[src/rtl/ex_mem_branch_stage_pkg.sv]
// Shared pipeline definitions for the EX/MEM register and branch-redirect logic.
package ex_mem_branch_stage_pkg;

    // State of the EX/MEM stage sequencer.
    typedef enum logic {
        ST_IDLE     = 1'b0,
        ST_REDIRECT = 1'b1
    } stage_state_t;

    // funct3 codes for the branch conditions this stage resolves.
    localparam logic [2:0] F3_BEQ = 3'b000;
    localparam logic [2:0] F3_BNE = 3'b001;

endpackage

[src/rtl/ex_mem_branch_stage_branch_cond.sv]
// Combinational branch resolution from the ALU zero flag and funct3.
module branch_cond
    import ex_mem_branch_stage_pkg::*;
(
    input  logic       i_valid,
    input  logic       i_branch,
    input  logic       i_zero,
    input  logic [2:0] i_funct3,
    output logic       o_taken
);

    logic w_cond;

    // Only BEQ and BNE are resolved here; other codes never redirect.
    always_comb begin
        w_cond = 1'b0;
        case (i_funct3)
            F3_BEQ:  w_cond = i_zero;
            F3_BNE:  w_cond = ~i_zero;
            default: w_cond = 1'b0;
        endcase
        o_taken = i_valid & i_branch & w_cond;
    end

endmodule

[src/rtl/ex_mem_branch_stage.sv]
// EX/MEM pipeline register with branch redirect, flush generation and a
// taken-branch counter.
//
// state       | meaning
// ------------+---------------------------------------------------------
// ST_IDLE     | normal capture; a taken branch arms a redirect
// ST_REDIRECT | pc_src asserted; the instruction now in EX is a wrong-path
//             | instruction and is captured as a bubble
module ex_mem_branch_stage
    import ex_mem_branch_stage_pkg::*;
#(
    parameter int WIDTH = 32
) (
    input  logic             clk,
    input  logic             rst,
    input  logic             stall,
    input  logic             ex_valid,
    input  logic [WIDTH-1:0] ex_ALUOut,
    input  logic [WIDTH-1:0] ex_immAddress,
    input  logic [WIDTH-1:0] ex_rd2,
    input  logic             ex_zero,
    input  logic [4:0]       ex_rd,
    input  logic             ex_RegWrite,
    input  logic             ex_MemRead,
    input  logic             ex_MemWrite,
    input  logic             ex_MemtoReg,
    input  logic             ex_Branch,
    input  logic [2:0]       ex_funct3,
    output logic             mem_valid,
    output logic [WIDTH-1:0] mem_ALUOut,
    output logic [WIDTH-1:0] mem_rd2,
    output logic [4:0]       mem_rd,
    output logic             mem_RegWrite,
    output logic             mem_MemRead,
    output logic             mem_MemWrite,
    output logic             mem_MemtoReg,
    output logic             pc_src,
    output logic [WIDTH-1:0] branch_target,
    output logic             flush_if_id,
    output logic             flush_id_ex,
    output logic [31:0]      taken_count
);

    stage_state_t     r_state, w_state_nxt;
    logic             r_mem_valid, w_mem_valid_nxt;
    logic [WIDTH-1:0] r_mem_ALUOut, w_mem_ALUOut_nxt;
    logic [WIDTH-1:0] r_mem_rd2, w_mem_rd2_nxt;
    logic [4:0]       r_mem_rd, w_mem_rd_nxt;
    logic             r_mem_RegWrite, w_mem_RegWrite_nxt;
    logic             r_mem_MemRead, w_mem_MemRead_nxt;
    logic             r_mem_MemWrite, w_mem_MemWrite_nxt;
    logic             r_mem_MemtoReg, w_mem_MemtoReg_nxt;
    logic             r_pc_src, w_pc_src_nxt;
    logic [WIDTH-1:0] r_branch_target, w_branch_target_nxt;
    logic [31:0]      r_taken_count, w_taken_count_nxt;
    logic             w_taken;

    branch_cond u_branch_cond (
        .i_valid  (ex_valid),
        .i_branch (ex_Branch),
        .i_zero   (ex_zero),
        .i_funct3 (ex_funct3),
        .o_taken  (w_taken)
    );

    // State and pipeline registers; reset wins over stall.
    always_ff @(posedge clk) begin
        if (rst) begin
            r_state         <= ST_IDLE;
            r_mem_valid     <= 1'b0;
            r_mem_ALUOut    <= '0;
            r_mem_rd2       <= '0;
            r_mem_rd        <= '0;
            r_mem_RegWrite  <= 1'b0;
            r_mem_MemRead   <= 1'b0;
            r_mem_MemWrite  <= 1'b0;
            r_mem_MemtoReg  <= 1'b0;
            r_pc_src        <= 1'b0;
            r_branch_target <= '0;
            r_taken_count   <= '0;
        end else begin
            r_state         <= w_state_nxt;
            r_mem_valid     <= w_mem_valid_nxt;
            r_mem_ALUOut    <= w_mem_ALUOut_nxt;
            r_mem_rd2       <= w_mem_rd2_nxt;
            r_mem_rd        <= w_mem_rd_nxt;
            r_mem_RegWrite  <= w_mem_RegWrite_nxt;
            r_mem_MemRead   <= w_mem_MemRead_nxt;
            r_mem_MemWrite  <= w_mem_MemWrite_nxt;
            r_mem_MemtoReg  <= w_mem_MemtoReg_nxt;
            r_pc_src        <= w_pc_src_nxt;
            r_branch_target <= w_branch_target_nxt;
            r_taken_count   <= w_taken_count_nxt;
        end
    end

    // Next-state and capture logic; everything holds while stalled.
    always_comb begin
        w_state_nxt         = r_state;
        w_mem_valid_nxt     = r_mem_valid;
        w_mem_ALUOut_nxt    = r_mem_ALUOut;
        w_mem_rd2_nxt       = r_mem_rd2;
        w_mem_rd_nxt        = r_mem_rd;
        w_mem_RegWrite_nxt  = r_mem_RegWrite;
        w_mem_MemRead_nxt   = r_mem_MemRead;
        w_mem_MemWrite_nxt  = r_mem_MemWrite;
        w_mem_MemtoReg_nxt  = r_mem_MemtoReg;
        w_pc_src_nxt        = r_pc_src;
        w_branch_target_nxt = r_branch_target;
        w_taken_count_nxt   = r_taken_count;

        if (!stall) begin
            w_mem_ALUOut_nxt   = ex_ALUOut;
            w_mem_rd2_nxt      = ex_rd2;
            w_mem_rd_nxt       = ex_rd;
            w_mem_MemtoReg_nxt = ex_MemtoReg;
            case (r_state)
                ST_IDLE: begin
                    w_mem_valid_nxt    = ex_valid;
                    w_mem_RegWrite_nxt = ex_RegWrite & ex_valid;
                    w_mem_MemRead_nxt  = ex_MemRead & ex_valid;
                    w_mem_MemWrite_nxt = ex_MemWrite & ex_valid;
                    w_pc_src_nxt       = 1'b0;
                    if (w_taken) begin
                        w_state_nxt         = ST_REDIRECT;
                        w_pc_src_nxt        = 1'b1;
                        w_branch_target_nxt = ex_immAddress;
                        w_taken_count_nxt   = r_taken_count + 32'd1;
                    end
                end
                ST_REDIRECT: begin
                    // Wrong-path instruction: keep its data, kill its side effects.
                    // A branch here is also wrong-path, so it never redirects.
                    w_mem_valid_nxt    = 1'b0;
                    w_mem_RegWrite_nxt = 1'b0;
                    w_mem_MemRead_nxt  = 1'b0;
                    w_mem_MemWrite_nxt = 1'b0;
                    w_pc_src_nxt       = 1'b0;
                    w_state_nxt        = ST_IDLE;
                end
                default: begin
                    w_state_nxt = ST_IDLE;
                end
            endcase
        end
    end

    assign mem_valid     = r_mem_valid;
    assign mem_ALUOut    = r_mem_ALUOut;
    assign mem_rd2       = r_mem_rd2;
    assign mem_rd        = r_mem_rd;
    assign mem_RegWrite  = r_mem_RegWrite;
    assign mem_MemRead   = r_mem_MemRead;
    assign mem_MemWrite  = r_mem_MemWrite;
    assign mem_MemtoReg  = r_mem_MemtoReg;
    assign pc_src        = r_pc_src;
    assign branch_target = r_branch_target;
    assign taken_count   = r_taken_count;
    assign flush_if_id   = r_pc_src;
    assign flush_id_ex   = r_pc_src;

endmodule

[config.mk]
export PLATFORM = ihp-sg13g2
export DESIGN_NAME = ex_mem_branch_stage
export DESIGN_NICKNAME = d
export VERILOG_FILES = /design/src/rtl/ex_mem_branch_stage_pkg.sv /design/src/rtl/ex_mem_branch_stage_branch_cond.sv /design/src/rtl/ex_mem_branch_stage.sv
export SDC_FILE = /design/constraint.sdc
export NUM_CORES = 1
export LEC_CHECK = 0
export ABC_AREA = 1
export BUFFER_PORTS_ARGS = -buffer_cell sg13g2_buf_2
export CORE_MARGIN = 25
export CORE_UTILIZATION = 40
export DETAILED_ROUTE_END_ITERATION = 10
export PLACE_DENSITY = 0.68
export SYNTH_ARGS = -nofsm -noshare
export SYNTH_HDL_FRONTEND = slang
export SYNTH_SLANG_ARGS = --single-unit
[constraint.sdc]
create_clock -name clk -period 4.65 [get_ports clk]
set_clock_uncertainty 0.1 [all_clocks]
set_input_delay 0.465 -clock clk [delete_from_list [all_inputs] [get_ports clk]]
set_output_delay 0.465 -clock clk [all_outputs]
set_load 0.1 [all_outputs]
==> flow_summary.yaml, run 1 <==
status:
  status: "complete, but fails checks"
  violations: "fanout limit"
global_route:
  gr-total-overflow: 0
  grt_max_degree: 17
  grt_util_all_layers: 0.0772
  antenna_found_initial: 0
  grt_pass1_wl_um: 39900
  grt_pass1_vias: 5795
synthesis:
  yosys.area_share.xor_xnor: 0
  synth_compound_area_frac: 0.180
  ys_ff_latch: 139
  synth_mux_area_frac: 0
  syn_inst: 652
  yosysWarnings: 1
  synth_comb_area_leader: "compound AO/OA/AOI/OAI gates"
  synth-simple-area-share: 0.102
  avgSynthCellArea_sq_um: 16.7
  synth_cell_types: 26
  synth-seq-area-share: 0.624
  synthesis.area_sq_um: 10900
clock_tree:
  cts_tree: "built"
  cts_resized: 0
  post-cts-setup-buffers: 0
  root_buffer: "buf_8"
  insertion_delay_ns: 0.36
  clk_path_buf_depth: 3
  clock_tree.htree_level_count: 5
  cts.sinks: 139
  clk_transition_reported_paths_ns: 0.02
  hold_buffers: 0
  cts_buffers: 49
timing:
  setup_tns_ns: 0
  hold_viol: 0
  report.final.slew_viol_count: 0
  drv_fanout: 1
  fin_crit_ns: 2.16
  finalCritPeriodShare: 0.465
  max_slew_margin: 0.893
  rsz0062_at_grt: "false"
  max_freq_ghz: 0.463
  worst_pin_slew_ns: 0.268
  setup_violations: 0
placed_design:
  place_congestion: 0.571
  port_buffers: 254
  place_area_sq_um: 14300
  hpwlAfterDp_um: 22400
die:
  die-area_sq_um: 46300
  io_pins: 255
  die_h_um: 215
  row_count: 43
  tap-cell-count: 0
  initial_utilization: 0.407
  core_area_sq_um: 26800
  die_x_um: 215
worst_setup_path:
  path_max_fanout: 5
  startpoint_type: "flop"
  crit_path_end_kind: "flop"
  crit_type: "reg -> reg"
  critPathArrivalTime_ns: 2.30
  cp.required_ns: 4.79
detailed_routing:
  drc: 0
  firstDrtPassIters: 4
  metal3_wirelength_um: 12700
  wl_per_cell_um: 24.2
  initialDrtViolationCount: 180
  vias: 5410
  viasPerCell: 4.83
  wirelength_um: 27100
  wl_metal2_um: 14000
  metal4WireLength_um: 372
  ant_nets: 0
hold_path:
  hp-class: "in -> reg"
final_layout:
  drive_gt1_frac: 0.282
  fin_nets: 1224
  antennaDiodeCount: 0
  fin_util: 0.594
  design_area_sq_um: 15900
  area_delta_synth_final_pct: 45.7
power_and_ir_drop:
  p_leak_uw: 0.780
  ir_drop_uv: 1960
  power.density_nw_per_um2: 217
run:
  max-cap-violations: 0
==> cells by family after synthesis <==
family | Yosys count
AOI/OAI and AO/OA | 215
buffers and inverters | 171
DFF | 139
and+or+nand+nor | 126
other | 1
==> sequential cells by signal, summed over array words and instances (netlist names) <==
name	flops
mem_RegWrite	1
flush_id_ex	1
mem_rd	5
mem_MemRead	1
taken_count	32
mem_MemWrite	1
mem_valid	1
mem_rd2	32
mem_MemtoReg	1
branch_target	32
mem_ALUOut	32
==> synthesized netlist by cell type <==
master	n	area (sq um)
and2_1	5	45.4
nor2b_1	5	45.4
nor4_2	1	21.8
a221oi_1	1	14.5
nand2b_2	1	14.5
nand2_1	18	131
nand3_1	6	54.4
nor2_1	40	290
a22oi_1	3	32.5
buf_1	40	290
nand2b_1	3	27.2
inv_2	1	7.26
nand4_1	6	65.3
tiehi	1	7.26
and3_1	2	25.4
nor3_1	27	245
nand2_2	1	10.9
nor2_2	3	32.7
nor4_1	3	32.7
nor3_2	3	49.0
a21oi_1	107	971
inv_1	129	702
dfrbpq_1	139	6810
inv_4	1	10.9
o21ai_1	104	943
nor2b_2	2	25.4
==> worst paths after layout <==
path,startpoint,end,slack (ns),cells after the start
hold reg to reg,mem_rd2[6],mem_rd2[6],0.19,2
setup reg to reg,flush_id_ex,taken_count[29],2.49,12
setup / recovery,flush_id_ex,taken_count[29],2.49,12
hold / removal,ex_immAddress[5],branch_target[5],0.16,3
==> worst max-delay path: stages, from the launching register on <==
cell	delay (ns)
dfrbpq_1	0.21
nor2_2	0.15
nand2_2	0.08
nor2b_2	0.06
nand4_1	0.17
nor3_2	0.18
nand4_1	0.28
nor3_2	0.18
nand3_1	0.18
nor3_2	0.18
nand3_1	0.13
nand2b_2	0.04
nor2b_2	0.09
==> stage by stage <==
stage                     hold WS, ns  total power, uW  instances  setup WS [ns]
after floorplan                 0.447             1910        790           2.47
after global placement          0.175             2000       1059           2.30
after detailed placement        0.182             2010       1059           2.24
after CTS                       0.144             3470       1119           2.51
after global routing            0.138             3550       1119           2.28
final                           0.164             3450       1119           2.49
==> routing by layer <==
layer,global-route usage,vias up,share of wire
Metal4,0.00268,0,0.014
Metal1,-,3019,-
Metal2,0.182,2341,0.52
Metal3,0.130,50,0.47
Metal5,0,-,0
==> report_power, final <==
| group | internal [uW] | switching (uW) |
|---|---|---|
| combinational | 70.3 | 240 |
| clock | 1030 | 427 |
| sequential | 1670 | 13.4 |
==> final cells by class <==
cell class                 count  area, sq um
clock buffer                  49         1500
clock inverter                11         59.9
fill                        1440        10900
inverter                     131          720
multi-input combinational    341         3080
sequential                   139         6810
tie                          139         1010
timing repair buffer         309         2700
==> layout by cell type, fill, tap and decap left out, types with 2 or more instances in the layout <==
cell type and instances:
dfrbpq_1 139, nor4_1 3, o21ai_1 104, nor2_2 3, nor2b_1 5, nor2b_2 2
and2_1 5, nand3_1 6, inv_1 140, buf_8 33, and3_1 2, buf_2 254
a22oi_1 3, buf_16 16, nor3_1 27, nand2_1 18, nor2_1 40, nor3_2 3
nand4_1 6, tiehi 139, a21oi_1 107, nand2b_1 3, buf_1 55
(Power assumes the default switching activity.)
==> run 2: changes to the inputs <==
Settings changed: ABC_AREA 1 to 0, PLACE_DENSITY 0.68 to 0.7.
Clock period 4.65 ns to 1.8 ns, I/O delays scaled along.
==> run 2 against run 1 <==
  * The flow still finishes with violations (fanout limit)
  * Final cell count rose by 10%
  * Clock-buffer cell count did not move
  * Core utilization is 5.3 points higher
  * Non-clock buffer count grew 123
  * Combinational power grew to 2.7 times the previous value
==> flow_summary.yaml, run 2 <==
synthesis:
  synthesis.area_sq_um: 11400
  post-synth-top-count-cell: "nand2_1"
  yosysWarnings: 1
  ys.flop_type: "dfrbpq_1"
  netlist_top_cells_area: "dfrbpq_1 (60%), a21oi_1 (9.2%), nand2_1 (9.1%)"
  avgSynthCellArea_sq_um: 17.4
  synth_top_area_frac: 0.596
  synthTopCellsByCount: "nand2_1 (143), dfrbpq_1 (139), a21oi_1 (116), nand2b_1 (73), buf_1 (35)"
  syn_inst: 655
  synth_area_leader_cell: "dfrbpq_1"
  synth-seq-area-share: 0.596
  synth_cell_types: 32
  ys_ff_latch: 139
detailed_routing:
  firstDrtPassIters: 5
  wl_metal2_um: 17900
  metal3_wirelength_um: 13300
  initialDrtViolationCount: 328
  viasPerCell: 5.12
  drc: 0
  wl_per_cell_um: 26.3
  ant_nets: 0
  metal4WireLength_um: 1140
  top_layer: "Metal5"
  wirelength_um: 32400
  vias: 6313
die:
  io_pins: 255
  die_x_um: 219
  initial_utilization: 0.408
  die-area_sq_um: 48000
  tap-cell-count: 0
  row_count: 44
  core_area_sq_um: 28000
  die_h_um: 219
clock_tree:
  cts.sinks: 139
  clk_path_buf_depth: 3
  cts_tree: "built"
  root_buffer: "buf_8"
  clk_transition_reported_paths_ns: 0.03
  clock_tree.htree_level_count: 5
  post-cts-setup-buffers: 0
  cts_buffers: 49
  insertion_delay_ns: 0.36
final_layout:
  drive_gt1_frac: 0.254
  design_area_sq_um: 18100
  seq_area_sq_um: 6810
  nFillCells: 1356
  multiInputGateArea_sq_um: 4080
  final_cell_mix: "buf_2 (258), nand2_1 (143), dfrbpq_1 (139), tiehi (139), a21oi_1 (116)"
  antennaDiodeCount: 0
  stdcell_count: 1233
  mostFrequentLayoutCell: "buf_2"
  area_delta_synth_final_pct: 58.6
  fin_nets: 1338
global_route:
  antenna_found_initial: 0
  gr-total-overflow: 0
  grt_max_degree: 17
  grt_util_all_layers: 0.0884
  grt_pass1_wl_um: 47200
  grt_pass1_vias: 6427
timing:
  fin_hold_ws_ns: 0.0246
  worst_pin_slew_ns: 0.303
  setup_violations: 0
  rsz0062_at_grt: "false"
  hold_viol: 0
  finalCritPeriodShare: 0.885
  drv_fanout: 1
  report.final.slew_viol_count: 0
  setup_tns_ns: 0
  max_slew_margin: 0.879
  max_freq_ghz: 0.628
  fin_crit_ns: 1.59
status:
  violations: "fanout limit"
  status: "complete, but fails checks"
power_and_ir_drop:
  ir_drop_uv: 4480
  p_leak_uw: 0.769
  power.density_nw_per_um2: 493
  power.total_uw: 8940
placed_design:
  hpwlAfterDp_um: 23100
  place_area_sq_um: 14800
  place_congestion: 0.599
  port_buffers: 254
  dp.cells: 1063
worst_setup_path:
  critPathArrivalTime_ns: 1.73
  endpoint: "taken_count[19]"
  cp.required_ns: 1.94
  cp-startpoint: "taken_count[6]"
  crit_type: "reg -> reg"
  crit_path_end_kind: "flop"
  r2r-end: "taken_count[19]"
  slowest_stage: "nand4_1"
  r2r_cells: 6
  cp_cell_sequence: "and3_1, and4_1, nand4_1, buf_1, or3_1, a21oi_1"
  critPathMaxStageDelay_ns: 0.32
  r2r_slack_ns: 0.21
  r2r_start: "taken_count[6]"
  startpoint_type: "flop"
  path_max_fanout: 8
hold_path:
  hp-class: "in -> reg"
run:
  max-cap-violations: 0
-- run 2: cell count changes after synthesis, moves of 26 or more --
| cell | previous run | this run |
|---|---|---|
| nand2_1 | 18 | 143 |
| inv_1 | 129 | 8 |
| o21ai_1 | 104 | 10 |
| nand2b_1 | 3 | 73 |
| nor3_1 | 27 | 1 |
-- run 2: what timing repair did --
item,4_1_cts,5_1_grt
gates resized for setup,0,0
hold buffers,110,0
endpoints found under the hold margin,105,0
-- run 2: cell type report --
type,count,share of cell area
Inverter,8,0.00240
Tie cell,139,0.0557
Sequential cell,139,0.376
Multi-Input combinational cell,455,0.226
Clock buffer,49,0.0830
Clock inverter,11,0.00331
Timing Repair Buffer,432,0.254
-- run 2: worst min-delay path by stage --
stage	from	endpoint	slack, ns	cells after the start
floorplan	ex_immAddress[0]	branch_target[0]	0.19	2
global placement	branch_target[25]	branch_target[25]	0.18	2
detailed placement	branch_target[0]	branch_target[0]	0.19	2
CTS	ex_valid	mem_MemWrite	0.006	4
global route	rst	mem_rd2[10]	0.01	3
finish	ex_valid	mem_MemWrite	0.02	4
-- run 2: critical path, delay by kind of cell, from the launching register on --
| kind | cells | cell delay (ns) |
|---|---|---|
| and+or+nand+nor | 4 | 0.89 |
| DFF | 1 | 0.22 |
| buffers and inverters | 1 | 0.20 |
| AOI/OAI and AO/OA | 1 | 0.07 |
-- run 2: logic make-up (layout without fill, tap and decap cells) --
group | Yosys count | count (layout) | synth area share
other | 1 | 139 | 0.000635
buffers and inverters | 60 | 500 | 0.0456
and+or+nand+nor | 302 | 302 | 0.224
muxes | 1 | 1 | 0.00159
AOI/OAI and AO/OA | 133 | 133 | 0.107
xor gates and xnor gates | 19 | 19 | 0.0241
DFF | 139 | 139 | 0.596
-- run 2: stage by stage --
step	setup slack (ns)	util
after floorplan	0.120	-
after global placement	0.256	0.526
after detailed placement	0.214	0.526
after CTS	0.212	0.646
after global routing	0.114	0.646
final	0.207	0.646
-- run 2: where the power goes --
part	total, uW	internal (uW)	switching, uW
Combinational	846	310	536
Clock	3770	2650	1120
Sequential	4320	4290	30.1
Total	8940	7250	1690
-- run 2: routing by layer --
layer	global-route usage	up-vias
Metal5	0	-
Metal3	0.133	154
Metal1	-	3281
Metal2	0.229	2876
Metal4	0.00293	2
==> run 3: changes to the inputs <==
--- a/config.mk
+++ b/config.mk
@@ -7,4 +7,5 @@
 export LEC_CHECK = 0
 export ABC_AREA = 0
+export ABC_CLOCK_PERIOD_IN_PS = 1800
 export BUFFER_PORTS_ARGS = -buffer_cell sg13g2_buf_2
 export CORE_MARGIN = 25
==> constraint.sdc (replaced) <==
create_clock -name clk -period 1.8 [get_ports clk]
set_clock_uncertainty 0.1 [all_clocks]
set_input_delay 0.27 -clock clk [delete_from_list [all_inputs] [get_ports clk]]
set_output_delay 0.27 -clock clk [all_outputs]
set_load 0.1 [all_outputs]
==> run 3 against run 2 <==
  * The run still ends with fanout limit unresolved
  * Wire length is 0.84% higher
  * Via count fell by 0.29%
  * Non-clock buffer count fell by 3
  * Die area is the same
  * Final cell count shrank 0.24%
  * Flip-flop and latch count unchanged
  * Maximum frequency increased by 4.1%
  * Clock power barely moved
  * Global-route usage about the same
  * Sequential power about the same
  * Sequential share of layout area grew 0.12 points
  * Critical path type unchanged
  * Largest cell class unchanged
==> flow_summary.yaml, run 3 (same netlist as run 2, synthesis figures left out) <==
die:
  io_pins: 255
  row_count: 44
  tap-cell-count: 0
  die_x_um: 219
  die-area_sq_um: 48000
  core_area_sq_um: 28000
  die_h_um: 219
  initial_utilization: 0.408
clock_tree:
  post-cts-setup-buffers: 0
  cts.sinks: 139
  cts_resized: 0
  root_buffer: "buf_8"
  clock_tree.htree_level_count: 5
  clk_transition_reported_paths_ns: 0.03
  cts_tree: "built"
  hold_buffers: 102
  insertion_delay_ns: 0.36
  cts_buffers: 49
  clk_path_buf_depth: 3
placed_design:
  port_buffers: 254
  hpwlAfterDp_um: 23400
  place_congestion: 0.600
global_route:
  gr-total-overflow: 0
  grt_max_degree: 17
  antenna_found_initial: 0
  grt_pass1_wl_um: 47500
  grt_pass1_vias: 6468
  grt_util_all_layers: 0.0887
detailed_routing:
  ant_nets: 0
  vias: 6295
  drc: 0
  wirelength_um: 32700
  viasPerCell: 5.12
  wl_per_cell_um: 26.5
  initialDrtViolationCount: 285
  firstDrtPassIters: 5
final_layout:
  mostFrequentLayoutCell: "buf_2"
  drive_gt1_frac: 0.258
  final_cell_mix: "buf_2 (257), nand2_1 (143), dfrbpq_1 (139), tiehi (139), a21oi_1 (116)"
  antennaDiodeCount: 0
  fin_nets: 1335
  area_delta_synth_final_pct: 58.0
power_and_ir_drop:
  ir_drop_uv: 5900
  p_leak_uw: 0.772
  power.density_nw_per_um2: 496
  power.total_uw: 8950
status:
  violations: "fanout limit"
  status: "complete, but fails checks"
worst_setup_path:
  crit_type: "reg -> reg"
  r2r_slack_ns: 0.27
  crit_path_end_kind: "flop"
  critPathArrivalTime_ns: 1.67
  path_max_fanout: 8
  cp.required_ns: 1.94
  startpoint_type: "flop"
timing:
  hold_viol: 0
  max_slew_margin: 0.863
  fin_hold_ws_ns: 0.0517
  fin_crit_ns: 1.53
  drv_fanout: 1
  worst_pin_slew_ns: 0.344
  report.final.slew_viol_count: 0
  rsz0062_at_grt: "false"
  setup_tns_ns: 0
  max_freq_ghz: 0.653
  setup_violations: 0
  finalCritPeriodShare: 0.850
hold_path:
  hp-class: "in -> reg"
run:
  max-cap-violations: 0
-- run 3: cell types whose count changed in the layout (fill, tap and decap cells not counted), sizes merged --
cell / change
buf: +5
dlygate4sd3: -8
-- run 3: layout make-up --
class,count,area (sq um)
fill,1353,9970
clock inverter,11,59.9
tie,139,1010
timing repair buffer,429,4540
sequential,139,6810
multi-input combinational,455,4080
inverter,8,43.5
clock buffer,49,1500
-- run 3: per-stage QoR --
step	utilization	instances	setup slack (ns)	instance area, sq um
finish	0.644	1230	0.269	18100
global route	0.644	1230	0.152	18100
CTS	0.644	1230	0.273	18100
detailed placement	0.529	1068	0.213	14800
global placement	0.529	1068	0.234	14800
floorplan	-	793	0.120	12400
-- run 3: worst paths after layout --
check / startpoint / end / cells past startpoint
max: flush_id_ex / branch_target[29] / 7
min: ex_MemRead / mem_MemRead / 4
max reg2reg: flush_id_ex / branch_target[29] / 7
min reg2reg: mem_ALUOut[29] / mem_ALUOut[29] / 2
-- run 3: critical path: stages (launching register included) --
cell      delay, ns
dfrbpq_1       0.24
nand2b_1       0.21
nor4_1         0.19
buf_4          0.17
buf_4          0.13
buf_1          0.18
nand2_1        0.10
a21oi_1        0.09
-- run 3: routing by layer --
layer,vias to the layer above,global-route usage,routed length (um)
Metal1,3271,-,-
Metal2,2868,0.230,18300
Metal3,152,0.132,13500
Metal4,4,0.00375,907
Metal5,-,0,10
-- run 3: power breakdown --
group	internal, uW	switching, uW	total (uW)
clock network	2650	1140	3790
logic	302	536	838
registers	4290	29.6	4320
